===== src/rtl/lfsr_pkg.sv =====
// Shared Galois LFSR helpers: state typedef, standard PRBS feedback masks and
// a width-generic stepping function used by the combinational LFSR core.
package lfsr_pkg;

  localparam int MAX_DEG = 64;
  localparam int MAX_KS  = 64;

  // States are indexed [DEGREE:1]; narrower LFSRs sit zero-extended in this type.
  typedef logic [MAX_DEG:1] lfsr_state_t;

  localparam logic [7:1]  PRBS7  = 7'b110_0000;
  localparam logic [15:1] PRBS15 = 15'b110_0000_0000_0000;
  localparam logic [31:1] PRBS31 = 31'h4800_0000;

  typedef struct packed {
    lfsr_state_t       state;
    logic [MAX_KS-1:0] ks;
  } galois_res_t;

  // Upper (unused) state bits stay zero because the mask is zero there too.
  function automatic galois_res_t galois_step(input lfsr_state_t state,
                                              input lfsr_state_t poly,
                                              input int          n);
    galois_res_t r;
    lfsr_state_t s;
    r = '0;
    s = state;
    for (int i = 0; i < MAX_KS; i++) begin
      if (i < n) begin
        r.ks[i] = s[1];
        s = {1'b0, s[MAX_DEG:2]};
        if (r.ks[i]) s = s ^ poly;
      end
    end
    r.state = s;
    return r;
  endfunction

endpackage


===== src/rtl/lfsr_galois.sv =====
// Combinational Galois LFSR core: OUTPUT_WIDTH steps from the given state,
// returning the LSB-first keystream and the advanced state.
module lfsr_galois
  import lfsr_pkg::*;
#(
  parameter int                     POLY_DEGREE  = 7,
  parameter logic [POLY_DEGREE:1]   POLYNOMIAL   = PRBS7,
  parameter int                     OUTPUT_WIDTH = 8
) (
  input  logic [POLY_DEGREE:1]  state,
  output logic [OUTPUT_WIDTH-1:0] ks,
  output logic [POLY_DEGREE:1]  state_next
);

  lfsr_state_t state_ext;
  lfsr_state_t poly_ext;
  galois_res_t res;
  logic        unused_res;

  always_comb begin
    state_ext                = '0;
    state_ext[POLY_DEGREE:1] = state;
    poly_ext                 = '0;
    poly_ext[POLY_DEGREE:1]  = POLYNOMIAL;
    res = galois_step(state_ext, poly_ext, OUTPUT_WIDTH);
  end

  assign ks         = res.ks[OUTPUT_WIDTH-1:0];
  assign state_next = res.state[POLY_DEGREE:1];
  assign unused_res = ^res;

endmodule


===== src/rtl/lfsr_galois_scrambler.sv =====
// Additive stream scrambler/descrambler: registered Galois LFSR feeding a
// single-register valid/ready output slice, with seed load and frame reseed.
module lfsr_galois_scrambler
  import lfsr_pkg::*;
#(
  parameter int                   POLY_DEGREE    = 7,
  parameter logic [POLY_DEGREE:1] POLYNOMIAL     = PRBS7,
  parameter int                   DATA_WIDTH     = 8,
  parameter logic [POLY_DEGREE:1] SEED           = '1,
  parameter bit                   RESEED_ON_LAST = 1'b1
) (
  input  logic                   clk,
  input  logic                   rst,
  input  logic                   seed_valid,
  input  logic [POLY_DEGREE:1]   seed,
  input  logic                   bypass,
  input  logic                   s_tvalid,
  output logic                   s_tready,
  input  logic [DATA_WIDTH-1:0]  s_tdata,
  input  logic                   s_tlast,
  output logic                   m_tvalid,
  input  logic                   m_tready,
  output logic [DATA_WIDTH-1:0]  m_tdata,
  output logic                   m_tlast,
  output logic [POLY_DEGREE:1]   state_out,
  output logic                   seed_err
);

  logic [POLY_DEGREE:1]  state_q;
  logic [POLY_DEGREE:1]  seed_reg;
  logic [POLY_DEGREE:1]  state_adv;
  logic [DATA_WIDTH-1:0] ks;
  logic                  accept;

  lfsr_galois #(
    .POLY_DEGREE (POLY_DEGREE),
    .POLYNOMIAL  (POLYNOMIAL),
    .OUTPUT_WIDTH(DATA_WIDTH)
  ) u_core (
    .state      (state_q),
    .ks         (ks),
    .state_next (state_adv)
  );

  // Seed load takes the cycle so it never races a data beat for the state.
  assign s_tready  = !rst && !seed_valid && (!m_tvalid || m_tready);
  assign accept    = s_tvalid && s_tready;
  assign state_out = state_q;

  always_ff @(posedge clk) begin
    if (rst) begin
      state_q  <= SEED;
      seed_reg <= SEED;
      m_tvalid <= 1'b0;
      m_tlast  <= 1'b0;
      m_tdata  <= '0;
      seed_err <= 1'b0;
    end else begin
      seed_err <= 1'b0;
      if (seed_valid) begin
        if (seed != '0) begin
          seed_reg <= seed;
          state_q  <= seed;
        end else begin
          seed_err <= 1'b1;
        end
      end
      if (accept) begin
        m_tdata  <= bypass ? s_tdata : (s_tdata ^ ks);
        m_tlast  <= s_tlast;
        m_tvalid <= 1'b1;
        if (s_tlast && RESEED_ON_LAST) state_q <= seed_reg;
        else if (!bypass)               state_q <= state_adv;
      end else if (m_tvalid && m_tready) begin
        m_tvalid <= 1'b0;
      end
    end
  end

endmodule


===== config.mk =====
export PLATFORM = asap7
export DESIGN_NAME = lfsr_galois_scrambler
export DESIGN_NICKNAME = d
export VERILOG_FILES = /design/src/rtl/lfsr_pkg.sv /design/src/rtl/lfsr_galois.sv /design/src/rtl/lfsr_galois_scrambler.sv
export SDC_FILE = /design/constraint.sdc
export NUM_CORES = 1
export LEC_CHECK = 0
export BUFFER_PORTS_ARGS = -buffer_cell BUFx3_ASAP7_75t_R
export CORE_MARGIN = 1.5
export CORE_UTILIZATION = 48
export CORNER = BC
export CTS_CLUSTER_SIZE = 25
export DETAILED_ROUTE_END_ITERATION = 16
export GPL_TIMING_DRIVEN = 1
export PLACE_DENSITY_LB_ADDON = 0.08
export SETUP_SLACK_MARGIN = 2.0
export SYNTH_ARGS = -nofsm -noshare
export SYNTH_HDL_FRONTEND = slang
export SYNTH_HIERARCHICAL = 1
export SYNTH_MINIMUM_KEEP_SIZE = 0
export SYNTH_SLANG_ARGS = --single-unit

===== constraint.sdc =====
# times in ps, capacitances in fF
create_clock -name clk -period 210 [get_ports clk]
set_clock_uncertainty 15 [all_clocks]
set_input_delay 0 -clock clk [delete_from_list [all_inputs] [get_ports clk]]
set_output_delay 0 -clock clk [all_outputs]
set_load 10 [all_outputs]

==> results of run 1 <==
[per-layer routing]
layer,up-vias,track usage,wire (um)
M1,744,-,-
M2,977,0.130,174
M3,96,0.140,261
M4,28,0.0222,43
M5,0,0.0200,18
M6,0,0,0
M7,-,0,0
[power groups by stage]
| stage | Clock, mW | Combinational, mW | Sequential [mW] |
|---|---|---|---|
| after floorplan | 0 | 0.137 | 0.206 |
| final | 0.0828 | 0.193 | 0.201 |
| after global placement | 0 | 0.164 | 0.207 |
| after global routing | 0.0876 | 0.199 | 0.201 |
| after detailed placement | 0 | 0.165 | 0.207 |
| after CTS | 0.0829 | 0.193 | 0.201 |
[cell usage after synthesis]
master / number / area (um2)
AND2x2: 2 / 0.175
AND3x1: 3 / 0.262
AO21x1: 1 / 0.0875
AO221x1: 8 / 1.17
AO22x1: 7 / 0.919
AOI21x1: 1 / 0.117
AOI22x1: 6 / 0.875
BUFx2: 11 / 0.802
BUFx3: 1 / 0.0875
BUFx4f: 1 / 0.117
BUFx6f: 2 / 0.292
DFFHQNx1: 25 / 7.29
INVx1: 35 / 1.53
NAND2x1: 23 / 2.01
NAND3x2: 1 / 0.292
NOR2x1: 1 / 0.0875
NOR2x2: 1 / 0.146
OA211x2: 9 / 1.05
OA21x2: 13 / 1.33
OAI21x1: 1 / 0.117
OR2x2: 3 / 0.262
OR3x1: 1 / 0.0875
OR4x1: 1 / 0.102
XNOR2x2: 8 / 1.28
XOR2x1: 1 / 0.175
XOR2x2: 7 / 1.12
[per-stage QoR]
stage           util  cells  hold slack, ps  cell area (um2)
2_1_floorplan      -    173           -7.28             21.8
3_3_place_gp   0.590    248            1.03             25.6
3_5_place_dp   0.590    248            1.36             25.6
4_1_cts        0.703    315            1.61             30.5
5_1_grt        0.703    315            2.73             30.5
6_report       0.703    315            1.72             30.5
[worst min-delay path, delay by kind of cell]
| kind | cells | cell delay [ps] |
|---|---|---|
| compound gates | 1 | 23 |
| buf+inv | 3 | 45 |
[area by class of cell]
cell class | instances | area, um2 | area share
Tap cell | 48 | 1.40 | 0.0459
Sequential cell | 25 | 7.29 | 0.239
Timing Repair Buffer | 105 | 8.33 | 0.273
Clock buffer | 4 | 0.292 | 0.00956
Inverter | 35 | 1.53 | 0.0502
Multi-Input combinational cell | 98 | 11.7 | 0.382
[worst max path at each step]
stage / to / slack, ps / start / depth (start not counted)
CTS: state_out[6]$_SDFF_PP1_ / 26 / state_out[2]$_SDFF_PP1_ / 6
detailed placement: state_out[6]$_SDFF_PP1_ / 39 / state_out[2]$_SDFF_PP1_ / 5
floorplan: state_out[5]$_SDFF_PP1_ / 10 / state_out[1]$_SDFF_PP1_ / 6
finish: state_out[6]$_SDFF_PP1_ / 26 / state_out[2]$_SDFF_PP1_ / 6
global route: state_out[6]$_SDFF_PP1_ / 22 / state_out[2]$_SDFF_PP1_ / 6
global placement: state_out[5]$_SDFF_PP1_ / 41 / state_out[1]$_SDFF_PP1_ / 6
[cell families (layout without fill, tap and decap cells)]
family,count (synthesis),after routing
buffers and inverters,50,144
AO/OA/AOI/OAI,46,46
XOR/XNOR,16,16
AND/OR/NAND/NOR,36,36
flip-flops,25,25
[repair_timing]
| action | 4_1_cts | 5_1_grt |
|---|---|---|
| gates resized for setup | 0 | 0 |
| hold endpoints to repair | 25 | 0 |
| hold buffers | 63 | 0 |
==> impl_metrics.ini, run 1 <==
[setup_path]
crit_buf_inv = 2
reg2reg_depth = 6
cp_slowest_stage_delay_ps = 46
path_class = flop to flop
r2r-end = state_out[6]$_SDFF_PP1_
r2r_slack_ps = 26
arrival_ps = 200
path_delay_family = flip-flops
crit_slowest_cell = DFFHQNx1
end_kind = flop
required_ps = 226
path_max_fanout = 5
crit_chain = INVx1 > XOR2x2 > AND3x1 > AO21x1 > AO221x1 > BUFx2
r2r-start = state_out[2]$_SDFF_PP1_
cp-start-kind = flop

[route]
postRouteAntennaNets = 0
viasPerCell = 5.86
wl_um = 497
dr.pass1.iters = 3
drc = 0
routedWlPerCell_um = 1.58
drt_iter0_markers = 20
route.vias.total = 1845

[clock_tree]
cts_root_buf = BUFx2
cts-htree-levels = 1
cts.clk_slew.worst_paths_ps = 32
clk_path_buf_depth = 2
clock-sinks = 25
cts_tree = built
cts_setup_buffers = 0
clock_latency_ps = 37
cts_buffers = 3

[synth]
synth.cell_area_um2 = 21.8
synth_seq_cells = 25
yosysWarnings = 33
ys_types = 26
avgSynthCellArea_um2 = 0.126
synth_seq_area_share = 0.335
synth-simple-area-share = 0.157
synth_xor_area_frac = 0.118
synth_comb_area_leader = compound AO/OA/AOI/OAI gates
synthAdderAreaFrac = 0
syn_inst = 173
synth_compound_gate_area_share = 0.260
synth_nets = 195

[placement]
pre_cts_ws_ps = 38.8
dp_hpwl_um = 351
gp_congestion = 0.488
port_buffers = 40

[layout]
final_common_cell = BUFx2
final_cell_mix = BUFx2, BUFx3, INVx1
antenna_cells = 0
drive_above_1_share = 0.573
final_nets = 290
fillCellCount = 228
area_delta_synth_final_pct = 40.0
largest_reg_flops = 8

[global_route]
grt_pass1_vias = 1819
grt.overflow.total = 0
grt_first_pass_wirelength_um = 814
grt_usage = 0.0650
grt_max_degree = 24

[hold_path]
min_path_cells = 4
hp-start = seed_valid
hold_end = seed_reg[2]$_SDFFE_PP1P_
min_path_type = input port to flop

[die]
io_pins = 41
initial_core_util = 0.502
placementRows = 24
die_area_um2 = 94.8
die_width_um = 9.74
die_h_um = 9.74
core-area_um2 = 43.4

[pwr]
total_leakage_power_nw = 19.1
p_int_uw = 316
p_sw_uw = 160
total_power_uw = 476
pwr-share-clk = 0.174
p_comb_frac = 0.405
p_per_area_nw_per_um2 = 15600
irDropWorstVdd_mv = 3.52
p_sw_frac = 0.336
seq_power_share = 0.421

[timing]
hold_viol_final = 0
period_share = 0.876
finalMaxSlewViolations = 0
tightest_slew_ps = 66.7
rsz0062_at_grt = no
totalNegativeSetupSlack_ps = 0
fmax_ghz = 5.43
fin_crit_ps = 184
finalSetupViolations = 0
relSlewSlack = 0.792
post-route-worst-setup-slack_ps = 26.0

[status]
status = finished, final reports clean

[flow_run]
cap_violations = 0
(Power assumes the default switching activity.)
==> inputs of run 2 (changes only) <==
Settings changed: CAP_MARGIN set to 20, CORE_UTILIZATION 48 to 30, CTS_BUF_LIST set to BUFx8_ASAP7_75t_R.
==> run 2 against run 1 <==
Critical path depth unchanged. Sequential cell count stayed put. Power is 8.3% higher. Count of clock-buffer cells in the layout decreased by 1. Sequential power about the same. Sequential share of layout area about the same. Setup slack improved by 2.7 ps. Wire length increased by 4.4%. Clock power grew 51%. Utilization is 27 points lower. Final cell count grew 1.6%. Critical endpoint unchanged. Largest cell class unchanged.
==> impl_metrics.ini, run 2 (synthesized netlist as in run 1, its figures left out) <==
[clock_tree]
cts.clk_slew.worst_paths_ps = 14
clk_path_buf_depth = 2
cts-htree-levels = 1
cts_tree = built
cts_setup_buffers = 0
cts_root_buf = BUFx8
cts_buffers = 3
clock_latency_ps = 35
clock-sinks = 25

[layout]
largest_reg_flops = 8
fillCellCount = 389
final_common_cell = BUFx2
seq_area_um2 = 7.29
final_cell_mix = BUFx2, BUFx3, INVx1
antenna_cells = 0
multi_input_area_um2 = 11.7
fin_util = 0.430
final_nets = 281
area_delta_synth_final_pct = 40.0
finalNonFillerCells = 320
drive_above_1_share = 0.554

[route]
viasPerCell = 5.60
routedWlPerCell_um = 1.62
dr.pass1.iters = 3
postRouteAntennaNets = 0
wl_um = 519
route.vias.total = 1792
drt_iter0_markers = 38
drc = 0

[die]
initial_core_util = 0.307
io_pins = 41
core-area_um2 = 71.0
die_width_um = 11.5
die_area_um2 = 133
placementRows = 31
die_h_um = 11.5

[pwr]
p_sw_uw = 161
total_power_uw = 515
p_comb_frac = 0.367
pwr-share-clk = 0.242
irDropWorstVdd_mv = 3.86
seq_power_share = 0.391
p_int_uw = 355
p_per_area_nw_per_um2 = 16900
p_sw_frac = 0.312
total_leakage_power_nw = 18.9

[timing]
relSlewSlack = 0.790
fin_crit_ps = 181
hold_viol_final = 0
totalNegativeSetupSlack_ps = 0
rsz0062_at_grt = no
period_share = 0.864
finalSetupViolations = 0
finalMaxSlewViolations = 0
fmax_ghz = 5.51
tightest_slew_ps = 67.1

[global_route]
grt_usage = 0.0486
use_m3 = 0.0995
grt_pass1_vias = 1845
use_m2 = 0.105
m4_usage = 0.0160
grt.overflow.total = 0
grt_max_degree = 23
busiest_layer = M2
grt_first_pass_wirelength_um = 850

[placement]
place_inst = 263
dp_hpwl_um = 381
port_buffers = 40
gp_congestion = 0.520

[hold_path]
min_path_type = input port to flop
hp-start = seed[1]
hold_end = state_out[1]$_SDFF_PP1_
min_path_cells = 6

[setup_path]
crit_start = state_out[2]$_SDFF_PP1_
required_ps = 223
path_class = flop to flop
cp-start-kind = flop
reg2reg_depth = 6
r2r_slack_ps = 29
r2r-start = state_out[2]$_SDFF_PP1_
end_kind = flop
r2r-end = state_out[6]$_SDFF_PP1_
path_max_fanout = 5
arrival_ps = 194

[status]
status = finished, final reports clean

[flow_run]
cap_violations = 0
==> run 2: cell types whose count changed in the layout (fill, tap and decap cells not counted) <==
cell	before	now
INVx1	35	36
BUFx3	41	43
BUFx8	0	3
BUFx6f	1	0
BUFx2	67	53
==> run 2: metal layers <==
layer | up-vias | wire [um]
M1 | 726 | -
M4 | 21 | 31
M2 | 982 | 216
M7 | - | 0
M5 | 0 | 18
M6 | 0 | 0
M3 | 63 | 252
==> run 2: stage by stage <==
stage | hold WS (ps) | cell area [um2] | worst slack, ps
2_1_floorplan | -7.28 | 21.8 | 9.76
3_3_place_gp | 1.60 | 26.1 | 37.5
3_5_place_dp | 1.60 | 26.1 | 34.2
4_1_cts | 1.49 | 30.5 | 29.3
5_1_grt | 2.90 | 30.5 | 22.7
6_report | 1.45 | 30.5 | 28.7
==> run 2: worst max-delay path by stage <==
| stage | to | slack [ps] | cells after the start |
|---|---|---|---|
| after floorplan | state_out[5]$_SDFF_PP1_ | 10 | 6 |
| after global routing | state_out[6]$_SDFF_PP1_ | 23 | 6 |
| after CTS | state_out[6]$_SDFF_PP1_ | 29 | 6 |
| final | state_out[6]$_SDFF_PP1_ | 29 | 6 |
| after global placement | state_out[5]$_SDFF_PP1_ | 37 | 6 |
| after detailed placement | m_tdata[3]$_SDFFE_PP0P_ | 34 | 5 |
==> run 2: power by group through the flow <==
stage / Clock [mW] / Combinational (mW) / Sequential, mW
after floorplan: 0 / 0.137 / 0.206
after global placement: 0 / 0.166 / 0.207
after detailed placement: 0 / 0.167 / 0.207
after CTS: 0.127 / 0.190 / 0.202
after global routing: 0.131 / 0.197 / 0.202
final: 0.125 / 0.189 / 0.202
==> run 2: timing repair <==
| action | 4_1_cts | 5_1_grt |
|---|---|---|
| resized for setup | 0 | 0 |
| hold endpoints to repair | 25 | 0 |
| hold buffers | 53 | 0 |
==> run 2: area by class of cell <==
type	count	share of cell area
inverters	35	0.0502
repair buffers	96	0.250
flip-flops and latches	25	0.239
clock inverters	1	0.00143
clock buffers	3	0.0172
well taps	62	0.0593
multi-input cells	98	0.383
==> run 2: worst max-delay path, stage by stage (launching register included) <==
cell      delay, ps
DFFHQNx1         41
INVx1            25
XOR2x2           31
AND3x1           17
AO21x1           11
AO221x1          20
BUFx2            13
==> inputs of run 3 (changes only) <==
Settings changed: SETUP_SLACK_MARGIN 2.0 to 40.0.
==> run 3 against run 2 <==
Wire length shrank 1.5%. Setup slack gained 16 ps. Combinational power is essentially flat. First-iteration DRC count shrank 24%. Critical path depth is the same. Utilization grew 0.43 points. Worst hold slack lost 0.47 ps. Sequential share of layout area shrank 0.24 points. Register-to-register slack gained 16 ps. Largest power group unchanged.
==> impl_metrics.ini, run 3 (synthesized netlist as in run 1, its figures left out) <==
[clock_tree]
clock-sinks = 25
cts_buffers = 3
cts.clk_slew.worst_paths_ps = 14
cts-htree-levels = 1
clock_latency_ps = 35
clk_path_buf_depth = 2
cts_root_buf = BUFx8
cts_tree = built
cts_resized = 0

[status]
status = finished, final reports clean

[layout]
fillCellCount = 395
antenna_cells = 0
final_cell_mix = BUFx2, BUFx3, INVx1
area_delta_synth_final_pct = 41.4
drive_above_1_share = 0.583
largest_reg_flops = 8
final_common_cell = BUFx2
fin_util = 0.434
final_nets = 282

[global_route]
grt_max_degree = 23
grt.overflow.total = 0
grt_pass1_vias = 1710
grt_first_pass_wirelength_um = 826
grt_usage = 0.0476

[die]
die_area_um2 = 133
die_h_um = 11.5
initial_core_util = 0.307
io_pins = 41
core-area_um2 = 71.0
placementRows = 31
die_width_um = 11.5

[placement]
port_buffers = 40
dp_hpwl_um = 374
gp_congestion = 0.495

[route]
wl_um = 511
dr.pass1.iters = 3
drt_iter0_markers = 29
routedWlPerCell_um = 1.59
route.vias.total = 1761
viasPerCell = 5.49
drc = 0
postRouteAntennaNets = 0

[setup_path]
cp_slowest_stage_delay_ps = 45
arrival_ps = 176
required_ps = 221
cp-start-kind = flop
crit_slowest_cell = DFFHQNx1
end_kind = flop
path_max_fanout = 4
path_class = flop to flop
reg2reg_depth = 6
crit_chain = INVx3 > XOR2x2 > XOR2x1 > INVx1 > AO22x1 > AOI22x1

[timing]
tightest_slew_ps = 71.2
finalMaxSlewViolations = 0
period_share = 0.788
relSlewSlack = 0.777
whs_ps = 0.980
rsz0062_at_grt = no
finalSetupViolations = 0
hold_viol_final = 0
fmax_ghz = 6.04
fin_crit_ps = 165
totalNegativeSetupSlack_ps = 0

[hold_path]
min_path_cells = 5
min_path_type = input port to flop

[flow_run]
cap_violations = 0

[pwr]
p_per_area_nw_per_um2 = 16800
total_leakage_power_nw = 19.4
irDropWorstVdd_mv = 3.62
-- run 3: area by class of cell --
class	count	area, um2	share of cell area
clock inverters	1	0.0437	0.00142
inverters	35	1.68	0.0545
flip-flops and latches	25	7.29	0.237
repair buffers	97	7.79	0.253
well taps	62	1.81	0.0587
clock buffers	3	0.525	0.0170
multi-input cells	98	11.7	0.379
-- run 3: worst max-delay path: cells and delay by family (launching register included) --
kind	cells	cell delay (ps)
flops	1	45
compound gates	2	31
xor+xnor	2	46
buf+inv	2	18
-- run 3: per-stage QoR --
| stage | setup WS (ps) | instances | area, um2 | power [mW] |
|---|---|---|---|---|
| after detailed placement | 39.0 | 262 | 26.1 | 0.376 |
| after CTS | 41.8 | 318 | 30.5 | 0.520 |
| after floorplan | 33.8 | 173 | 21.9 | 0.345 |
| after global placement | 41.0 | 262 | 26.1 | 0.376 |
| after global routing | 40.4 | 321 | 30.8 | 0.533 |
| final | 44.5 | 321 | 30.8 | 0.518 |
-- run 3: power breakdown --
| part | switching (mW) | internal, mW | leakage (nW) |
|---|---|---|---|
| clock network | 0.0587 | 0.0663 | 0.473 |
| registers | 0.00916 | 0.194 | 3.73 |
| logic | 0.0943 | 0.0960 | 15.2 |
-- run 3: path summary, 6_finish.rpt --
path | startpoint | end | slack (ps)
worst max-delay path | state_out[1]$_SDFF_PP1_ | state_out[5]$_SDFF_PP1_ | 45
worst min-delay path | s_tlast | m_tlast$_SDFFE_PP0P_ | 1
worst max register to register | state_out[1]$_SDFF_PP1_ | state_out[5]$_SDFF_PP1_ | 45
worst min register to register | seed_reg[5]$_SDFFE_PP1P_ | state_out[5]$_SDFF_PP1_ | 37
-- run 3: what timing repair did --
item | CTS | global route
hold endpoints to repair | 25 | 0
setup buffers | 0 | 3
hold buffers | 52 | 0
setup endpoints to repair | 0 | 6
-- run 3: per-layer routing --
| layer | up-vias | track usage | wire (um) |
|---|---|---|---|
| M7 | - | 0 | 0 |
| M6 | 0 | 0 | 0 |
| M5 | 0 | 0.0166 | 20 |
| M4 | 24 | 0.0169 | 35 |
| M3 | 82 | 0.0902 | 233 |
| M2 | 927 | 0.108 | 221 |
| M1 | 728 | - | - |
